--- src/rtl/mcu_ram_pkg.sv ---
// Shared defaults and owner-tag encoding for the MCU_RAM controller.
// Optional round-robin arbitration: define MCU_RAM_CTRL_RR_EN.
package mcu_ram_pkg;

  localparam int ADDR_W_DEF = 11;
  localparam int DATA_W_DEF = 16;

  typedef enum logic [1:0] {
    OWN_NONE = 2'd0,
    OWN_I    = 2'd1,
    OWN_D    = 2'd2
  } owner_e;

endpackage

--- src/rtl/mcu_ram_arb.sv ---
// Single-cycle grant logic for the fetch and data ports.
// MCU_RAM_CTRL_RR_EN selects round-robin, else data port has priority.
module mcu_ram_arb (
  input  logic clk,
  input  logic reset,
  input  logic i_req,
  input  logic d_req,
  output logic i_gnt,
  output logic d_gnt
);

`ifdef MCU_RAM_CTRL_RR_EN
  logic last_d_q;
  logic last_d_d;
  logic d_win;

  // Pointer only moves when both ports compete.
  always_comb begin
    d_win    = d_req;
    last_d_d = last_d_q;
    if (i_req && d_req) begin
      d_win    = ~last_d_q;
      last_d_d = ~last_d_q;
    end
  end

  always_ff @(posedge clk or posedge reset) begin
    if (reset) begin
      last_d_q <= 1'b0;
    end else begin
      last_d_q <= last_d_d;
    end
  end

  assign d_gnt = ~reset & d_win;
  assign i_gnt = ~reset & i_req & ~d_win;
`else
  logic unused_clk;
  assign unused_clk = clk;

  assign d_gnt = ~reset & d_req;
  assign i_gnt = ~reset & i_req & ~d_req;
`endif

endmodule

--- src/rtl/mcu_ram_ctrl.sv ---
// Two-port (fetch/data) front end for a single-port MCU_RAM.
// Build option: MCU_RAM_CTRL_RR_EN enables round-robin arbitration.
module mcu_ram_ctrl
  import mcu_ram_pkg::*;
#(
  parameter int ADDR_W = ADDR_W_DEF,
  parameter int DATA_W = DATA_W_DEF
) (
  input  logic              clk,
  input  logic              reset,
  input  logic              i_req,
  input  logic [ADDR_W-1:0] i_addr,
  output logic              i_gnt,
  output logic              i_rvalid,
  output logic [DATA_W-1:0] i_rdata,
  input  logic              d_req,
  input  logic              d_we,
  input  logic [ADDR_W-1:0] d_addr,
  input  logic [DATA_W-1:0] d_wdata,
  output logic              d_gnt,
  output logic              d_rvalid,
  output logic [DATA_W-1:0] d_rdata,
  output logic              ram_ce,
  output logic              ram_oce,
  output logic              ram_wre,
  output logic              ram_reset,
  output logic [ADDR_W-1:0] ram_ad,
  output logic [DATA_W-1:0] ram_din,
  input  logic [DATA_W-1:0] ram_dout
);

  owner_e            owner_q;
  owner_e            owner_d;
  logic [DATA_W-1:0] i_hold_q;
  logic [DATA_W-1:0] i_hold_d;
  logic [DATA_W-1:0] d_hold_q;
  logic [DATA_W-1:0] d_hold_d;

  mcu_ram_arb u_arb (
    .clk   (clk),
    .reset (reset),
    .i_req (i_req),
    .d_req (d_req),
    .i_gnt (i_gnt),
    .d_gnt (d_gnt)
  );

  assign ram_ce    = i_gnt | d_gnt;
  assign ram_wre   = d_gnt & d_we;
  assign ram_ad    = d_gnt ? d_addr : i_addr;
  assign ram_din   = d_wdata;
  assign ram_oce   = 1'b1;
  assign ram_reset = reset;

  always_comb begin
    owner_d  = OWN_NONE;
    i_hold_d = i_hold_q;
    d_hold_d = d_hold_q;
    unique case (1'b1)
      i_gnt:          owner_d = OWN_I;
      d_gnt && !d_we: owner_d = OWN_D;
      default:        owner_d = OWN_NONE;
    endcase
    if (owner_q == OWN_I) i_hold_d = ram_dout;
    if (owner_q == OWN_D) d_hold_d = ram_dout;
  end

  always_ff @(posedge clk or posedge reset) begin
    if (reset) begin
      owner_q  <= OWN_NONE;
      i_hold_q <= '0;
      d_hold_q <= '0;
    end else begin
      owner_q  <= owner_d;
      i_hold_q <= i_hold_d;
      d_hold_q <= d_hold_d;
    end
  end

  assign i_rvalid = (owner_q == OWN_I);
  assign d_rvalid = (owner_q == OWN_D);
  assign i_rdata  = i_rvalid ? ram_dout : i_hold_q;
  assign d_rdata  = d_rvalid ? ram_dout : d_hold_q;

endmodule

--- config.mk ---
export PLATFORM = asap7
export DESIGN_NAME = mcu_ram_ctrl
export DESIGN_NICKNAME = d
export VERILOG_FILES = /design/src/rtl/mcu_ram_pkg.sv /design/src/rtl/mcu_ram_arb.sv /design/src/rtl/mcu_ram_ctrl.sv
export SDC_FILE = /design/constraint.sdc
export NUM_CORES = 1
export LEC_CHECK = 0
export ABC_AREA = 1
export BUFFER_PORTS_ARGS = -buffer_cell BUFx2_ASAP7_75t_R
export CORE_MARGIN = 3
export CORE_UTILIZATION = 25
export CORNER = TC
export DETAILED_ROUTE_END_ITERATION = 8
export PLACE_DENSITY = 0.47
export SLEW_MARGIN = 10
export SYNTH_ARGS = -nofsm -noshare
export SYNTH_HDL_FRONTEND = slang
export SYNTH_SLANG_ARGS = --single-unit
--- constraint.sdc ---
# times in ps, capacitances in fF
create_clock -name clk -period 472 [get_ports clk]
set_input_delay 47.2 -clock clk [delete_from_list [all_inputs] [get_ports clk]]
set_output_delay 47.2 -clock clk [all_outputs]
set_load 1 [all_outputs]
==> results of run 1 <==
-- metrics by stage --
| stage | hold WS [ps] | instances |
|---|---|---|
| after global placement | 65.3 | 426 |
| after floorplan | 61.0 | 280 |
| after CTS | 18.8 | 433 |
| after global routing | 18.4 | 433 |
| final | 20.4 | 433 |
| after detailed placement | 65.4 | 426 |
-- state kept, by name, summed over array words and instances, names as in the netlist --
register  cells
d_hold_q     16
i_hold_q     16
owner_q       2
-- report_power, final --
group          internal [uW]  total [uW]  leakage [uW]  switching [uW]
clock network           27.1        56.0      0.000912            28.9
logic                   39.8        96.3        0.0201            56.5
registers               89.6        94.3       0.00580            4.65
-- Yosys cell counts --
cell         number  share of area (%)
NAND2x2           9                3.5
OA21x2            1               0.27
INVx6             1               0.31
AND3x4            3                1.6
INVx1            33                3.9
OAI21x1          43                 13
BUFx4f            4                1.3
TIEHIx1           1               0.12
BUFx2            18                3.5
NOR2x1            3               0.71
INVx3             1               0.20
BUFx6f            7                2.7
DFFASRHQNx1      34                 35
INVx8             2               0.78
NAND3x1          43                 19
NAND2x1          34                8.0
BUFx12f           9                6.4
-- cell type report --
class | instances | area share [%]
inverters | 37 | 4.38
well taps | 88 | 5.85
clock inverters | 1 | 0.166
repair buffers | 96 | 16.1
clock buffers | 6 | 1.56
flip-flops and latches | 34 | 29.4
multi-input cells | 136 | 39.1
tie cells | 35 | 3.49
-- metal layers --
layer  part of all wire (%)  GRT usage (%)
M5                      9.2           1.92
M4                       21           4.19
M3                       37           5.73
M6                        0         0.0560
M7                        0              0
M2                       33           6.44
-- cell families (layout without fill, tap and decap cells) --
| family | count (synthesis) | count (layout) | synth area share, % |
|---|---|---|---|
| flip-flops | 34 | 34 | 34.7 |
| AND/OR/NAND/NOR | 92 | 92 | 32.4 |
| buffers and inverters | 75 | 140 | 19.1 |
| AO/OA/AOI/OAI | 44 | 44 | 13.8 |
| other | 1 | 35 | 0.118 |
-- worst max-delay path by stage --
stage,slack (ps),startpoint,end
after floorplan,273,owner_q[0],d_rdata[12]
after global placement,195,reset,i_gnt
after detailed placement,194,reset,i_gnt
after CTS,136,owner_q[0],d_rdata[6]
after global routing,123,owner_q[0],d_rdata[6]
final,129,owner_q[0],d_rdata[6]
-- worst reg2reg max path: cells and delay by family (launching register included) --
family | cells | stage delay [ps]
buffers and inverters | 1 | 60
DFF | 1 | 86
and+or+nand+nor | 2 | 62
==> impl_metrics.yaml, run 1 <==
sta:
  fin_crit_ps: 343
  rsz0062_at_grt: "false"
  post-route-period-util_pct: 72.6
  finalWorstSetupSlack_ps: 129
  tightest_slew_ps: 114
  clock.fmax_mhz: 2920
  setup_viol: 0
  hold_violations: 0
  clock_skew_ps: 2.56
  setup-tns-final_ps: 0
  slew_headroom_pct: 64.5
  slew_viol_final: 0
worst_hold_path:
  min_path_cells: 2
  hp-class: "in2reg"
  min-delay-start: "i_req"
  min_to: "owner_q[0]"
power:
  leakagePower_uw: 0.0268
  vdd_ir_drop_max_mv: 1.11
  p_total_uw: 247
  powerDensity_mw_per_mm2: 5620
routing:
  vias: 2359
  wl_mm: 1.00
  ant_nets: 0
  m2Wirelength_um: 328
  drt_iter0_markers: 37
  m4_wirelength_um: 212
  viasPerCell: 5.45
  routedWlPerCell_um: 2.32
  firstDrtPassIters: 4
  routed-wl-m3_um: 369
  drcViolationCount: 0
worst_setup_path:
  r2r_slack_ps: 247
  cp_top_family: "flip-flops"
  regToRegEndpoint: "d_hold_q[6]"
  crit_buf_inv: 2
  cp-start-kind: "flop"
  crit_cells: 4
  crit_type: "reg2out"
  cp_slowest_cell: "DFFASRHQNx1"
  worstSetupEndpointType: "output port"
  cp.required_ps: 425
  worstPathCellList: "BUFx3 > NAND3x1 > NAND2x2 > BUFx2"
  critPathMaxFanout: 21
  reg2reg_depth: 3
  arrival_ps: 295
  r2r_start: "owner_q[0]"
  slowest_delay_ps: 87
cells_and_area:
  area_delta_synth_final_pct: 18.0
  multi_input_area_um2: 17.2
  layout.area.seq_um2: 12.9
  final_common_cell: "BUFx2"
  nets: 404
  fill_cells: 722
  final_cell_mix: "BUFx2 (92), OAI21x1 (43), NAND3x1 (43)"
  fin_util_pct: 30.4
  diodes: 0
  fin_area_um2: 43.9
  drive_above_1_share_pct: 34.8
placement:
  dpl_cell_area_um2: 43.1
  gp_congestion: 0.513
  place_ws_ps: 194
  dpl.hpwl_um: 809
  portBuffers: 92
clock_tree:
  cts_sinks: 34
  clk_pin_slew_ps: 21
  cts_setup_buffers: 0
  clk_latency_ps: 54
  htreeDepth: 2
  cts_resized: 0
  holdBufCountCts: 0
  clk_path_buf_depth: 2
  cts_tree: "done"
  root_buffer: "BUFx4"
  cts_buffers: 5
logic_synthesis:
  synthesis.area_um2: 37.2
  yosysWarnings: 1
  ys_seq_area_share_pct: 34.7
  ys_seq_elements: 34
  synth.distinct_cells: 17
  synth_cells: 246
  avgSynthCellArea_um2: 0.151
global_route:
  overflow: 0
  grt_pass1_wl_mm: 1.45
  grt_pass1_vias: 2333
  globalRouteTotalUtil_pct: 3.64
  grt_max_degree: 50
floorplanning:
  dieArea_um2: 331
  ios: 126
  rows: 44
  design.core.area_um2: 144
  die_x_um: 18.2
  fp.dieH_um: 18.2
  start_util_pct: 25.8
run_status:
  status: "finished, final reports clean"
flow_run:
  maxCapViolations: 0
No activity file was read; power rests on OpenSTA's default activity.
==> run 2: changes to the inputs <==
ABC_AREA = 0   (was 1)
PLACE_DENSITY = 0.51   (was 0.47)
clock period = 330 ps   (was 472 ps; I/O delays follow)
==> run 2 against run 1 <==
Compared with the run above:
- die area is 20% lower
- clock-buffer cell count is 1 higher
- sequential power is 38% higher
- area after synthesis is 30% lower
- total power is 21% higher
- clock power is 15% higher
- non-clock buffer count is 4 higher
- first-iteration DRC count is 41% higher
- register-to-register slack worse by 130 ps
- design area is 20% lower
- critical endpoint is now d_rdata[9]
==> impl_metrics.yaml, run 2 <==
sta:
  clock.fmax_mhz: 3340
  slew_headroom_pct: 62.6
  hold_violations: 0
  setup-tns-final_ps: 0
  fin_crit_ps: 299
  slew_viol_final: 0
  tightest_slew_ps: 120
  clock_skew_ps: 4.03
  post-route-period-util_pct: 90.7
  rsz0062_at_grt: "false"
  setup_viol: 0
routing:
  wl_um: 877
  m4_wirelength_um: 198
  firstDrtPassIters: 4
  routed-wl-m3_um: 300
  m2Wirelength_um: 297
  drcViolationCount: 0
  drt_iter0_markers: 52
  viasPerCell: 5.58
  ant_nets: 0
  routedWlPerCell_um: 2.30
  vias: 2132
logic_synthesis:
  async_reset_ff_share_pct: 100
  synth_area_leader_cell: "DFFASRHQNx1"
  synth_flop_cell: "DFFASRHQNx1"
  synth.distinct_cells: 19
  synth_cells: 195
  synth.most_common_cell: "AND3x1"
  synth.top_cells.by_area: "DFFASRHQNx1 (49%), AND3x1 (15%), AO21x1 (7.7%)"
  synth_top_area_share_pct: 49.2
  ys_seq_elements: 34
  ys_seq_area_share_pct: 49.2
  avgSynthCellArea_um2: 0.134
  yosysWarnings: 1
  synthesis.area_um2: 26.2
  synth.top_cells.by_count: "AND3x1 (44), INVx1 (35), DFFASRHQNx1 (34), AO21x1 (23), BUFx2 (20)"
worst_setup_path:
  worstPathCellList: "INVx6 > NAND2x2 > OA21x2 > BUFx2"
  crit_type: "reg2out"
  cp.required_ps: 297
  cp-start-kind: "flop"
  cp_top_family: "flip-flops"
  worstSetupEndpointType: "output port"
  slowest_delay_ps: 90
  arrival_ps: 266
  critPathMaxFanout: 17
  crit_buf_inv: 2
  cp_slowest_cell: "DFFASRHQNx1"
clock_tree:
  cts_resized: 0
  cts_tree: "done"
  clk_pin_slew_ps: 31
  cts_buffers: 5
  cts_sinks: 34
  clk_path_buf_depth: 2
  root_buffer: "BUFx2"
  htreeDepth: 2
  clk_latency_ps: 52
global_route:
  globalRouteTotalUtil_pct: 3.86
  overflow: 0
  grt_pass1_vias: 1964
  grt_pass1_wl_mm: 1.23
  grt_max_degree: 35
cells_and_area:
  nets: 366
  multi_input_area_um2: 8.59
  area_delta_synth_final_pct: 33.8
  fill_cells: 528
  layout.area.seq_um2: 12.9
  final_cell_mix: "BUFx2 (102), AND3x1 (44), INVx1 (35), TIEHIx1 (35), DFFASRHQNx1 (34)"
  drive_above_1_share_pct: 43.5
  final_common_cell: "BUFx2"
  top_regs: "d_hold_q (16), i_hold_q (16), owner_q (2)"
  fin_area_um2: 35.0
  diodes: 0
flow_run:
  maxCapViolations: 0
floorplanning:
  rows: 37
  design.core.area_um2: 102
  fp.dieH_um: 16.2
  start_util_pct: 25.7
  die_x_um: 16.2
  dieArea_um2: 263
  ios: 126
placement:
  dpl_cell_area_um2: 34.0
  portBuffers: 92
  gp_congestion: 0.496
  dpl.hpwl_um: 716
run_status:
  status: "finished, final reports clean"
power:
  powerDensity_mw_per_mm2: 8520
  leakagePower_uw: 0.0236
  vdd_ir_drop_max_mv: 2.09
worst_hold_path:
  hp-class: "in2reg"
-- run 2: cell types whose count changed after synthesis, sizes merged, moves of 9 or more --
cell,delta
AND3,+41
OAI21,-42
NAND2,-40
AO21,+42
NAND3,-43
BUF,-9
-- run 2: final timing paths --
kind | start | depth (start not counted) | slack (ps) | end
setup / recovery | owner_q[1] | 4 | 31 | d_rdata[9]
max in group asynchronous | reset | 3 | 247 | d_hold_q[7]
hold / removal | d_we | 3 | 4 | owner_q[1]
setup reg to reg | owner_q[1] | 3 | 120 | d_hold_q[7]
min in group asynchronous | reset | 3 | 35 | d_hold_q[4]
hold reg to reg | d_hold_q[9] | 2 | 67 | d_hold_q[9]
-- run 2: cells by family (layout without fill, tap and decap cells) --
family / Yosys count / count (layout) / share of synthesized area [%]
buffers and inverters: 67 / 146 / 17.8
and+or+nand+nor: 48 / 48 / 16.5
AOI/OAI and AO/OA: 45 / 45 / 16.3
DFF: 34 / 34 / 49.2
other: 1 / 35 / 0.167
-- run 2: tightest hold or removal path, delay by kind of cell --
family / cells / cell delay [ps]
buffers and inverters: 2 / 31
and+or+nand+nor: 1 / 10
-- run 2: what timing repair did --
item | in CTS | in global routing
endpoints found under the setup margin | 1 | 0
setup buffers | 2 | 0
hold endpoints to repair | 3 | 0
hold buffers | 3 | 0
-- run 2: where the power goes --
group	switching [uW]	total [uW]	internal, uW
clock network	42.0	64.6	22.6
registers	6.61	130	124
logic	49.7	104	53.8
-- run 2: stage by stage --
stage | setup WS, ps | utilization, % | std cells | power, uW | hold slack, ps
global placement | 65.3 | 33.3 | 369 | 238 | 48.7
global route | 15.0 | 34.3 | 382 | 314 | 0.855
CTS | 26.7 | 34.3 | 382 | 303 | 2.87
floorplan | 132 | - | 229 | 197 | 30.1
finish | 30.6 | 34.3 | 382 | 298 | 3.91
detailed placement | 62.6 | 33.3 | 369 | 239 | 49.5
-- run 2: area by class of cell --
cell class                      instances  area share, %
Inverter                               38           5.29
Timing Repair Buffer                  100           21.2
Tap cell                               74           6.16
Clock buffer                            7           1.46
Tie cell                               35           4.37
Multi-Input combinational cell         93           24.5
Clock inverter                          1          0.208
Sequential cell                        34           36.8
-- run 2: routing by layer --
metal	share of wire (%)	global-route usage (%)	vias to the layer above
M4	23	4.60	77
M6	0	0.0228	0
M1	-	-	794
M2	34	7.37	1096
M5	9.1	2.00	2
M7	0	0	-
M3	34	5.56	163
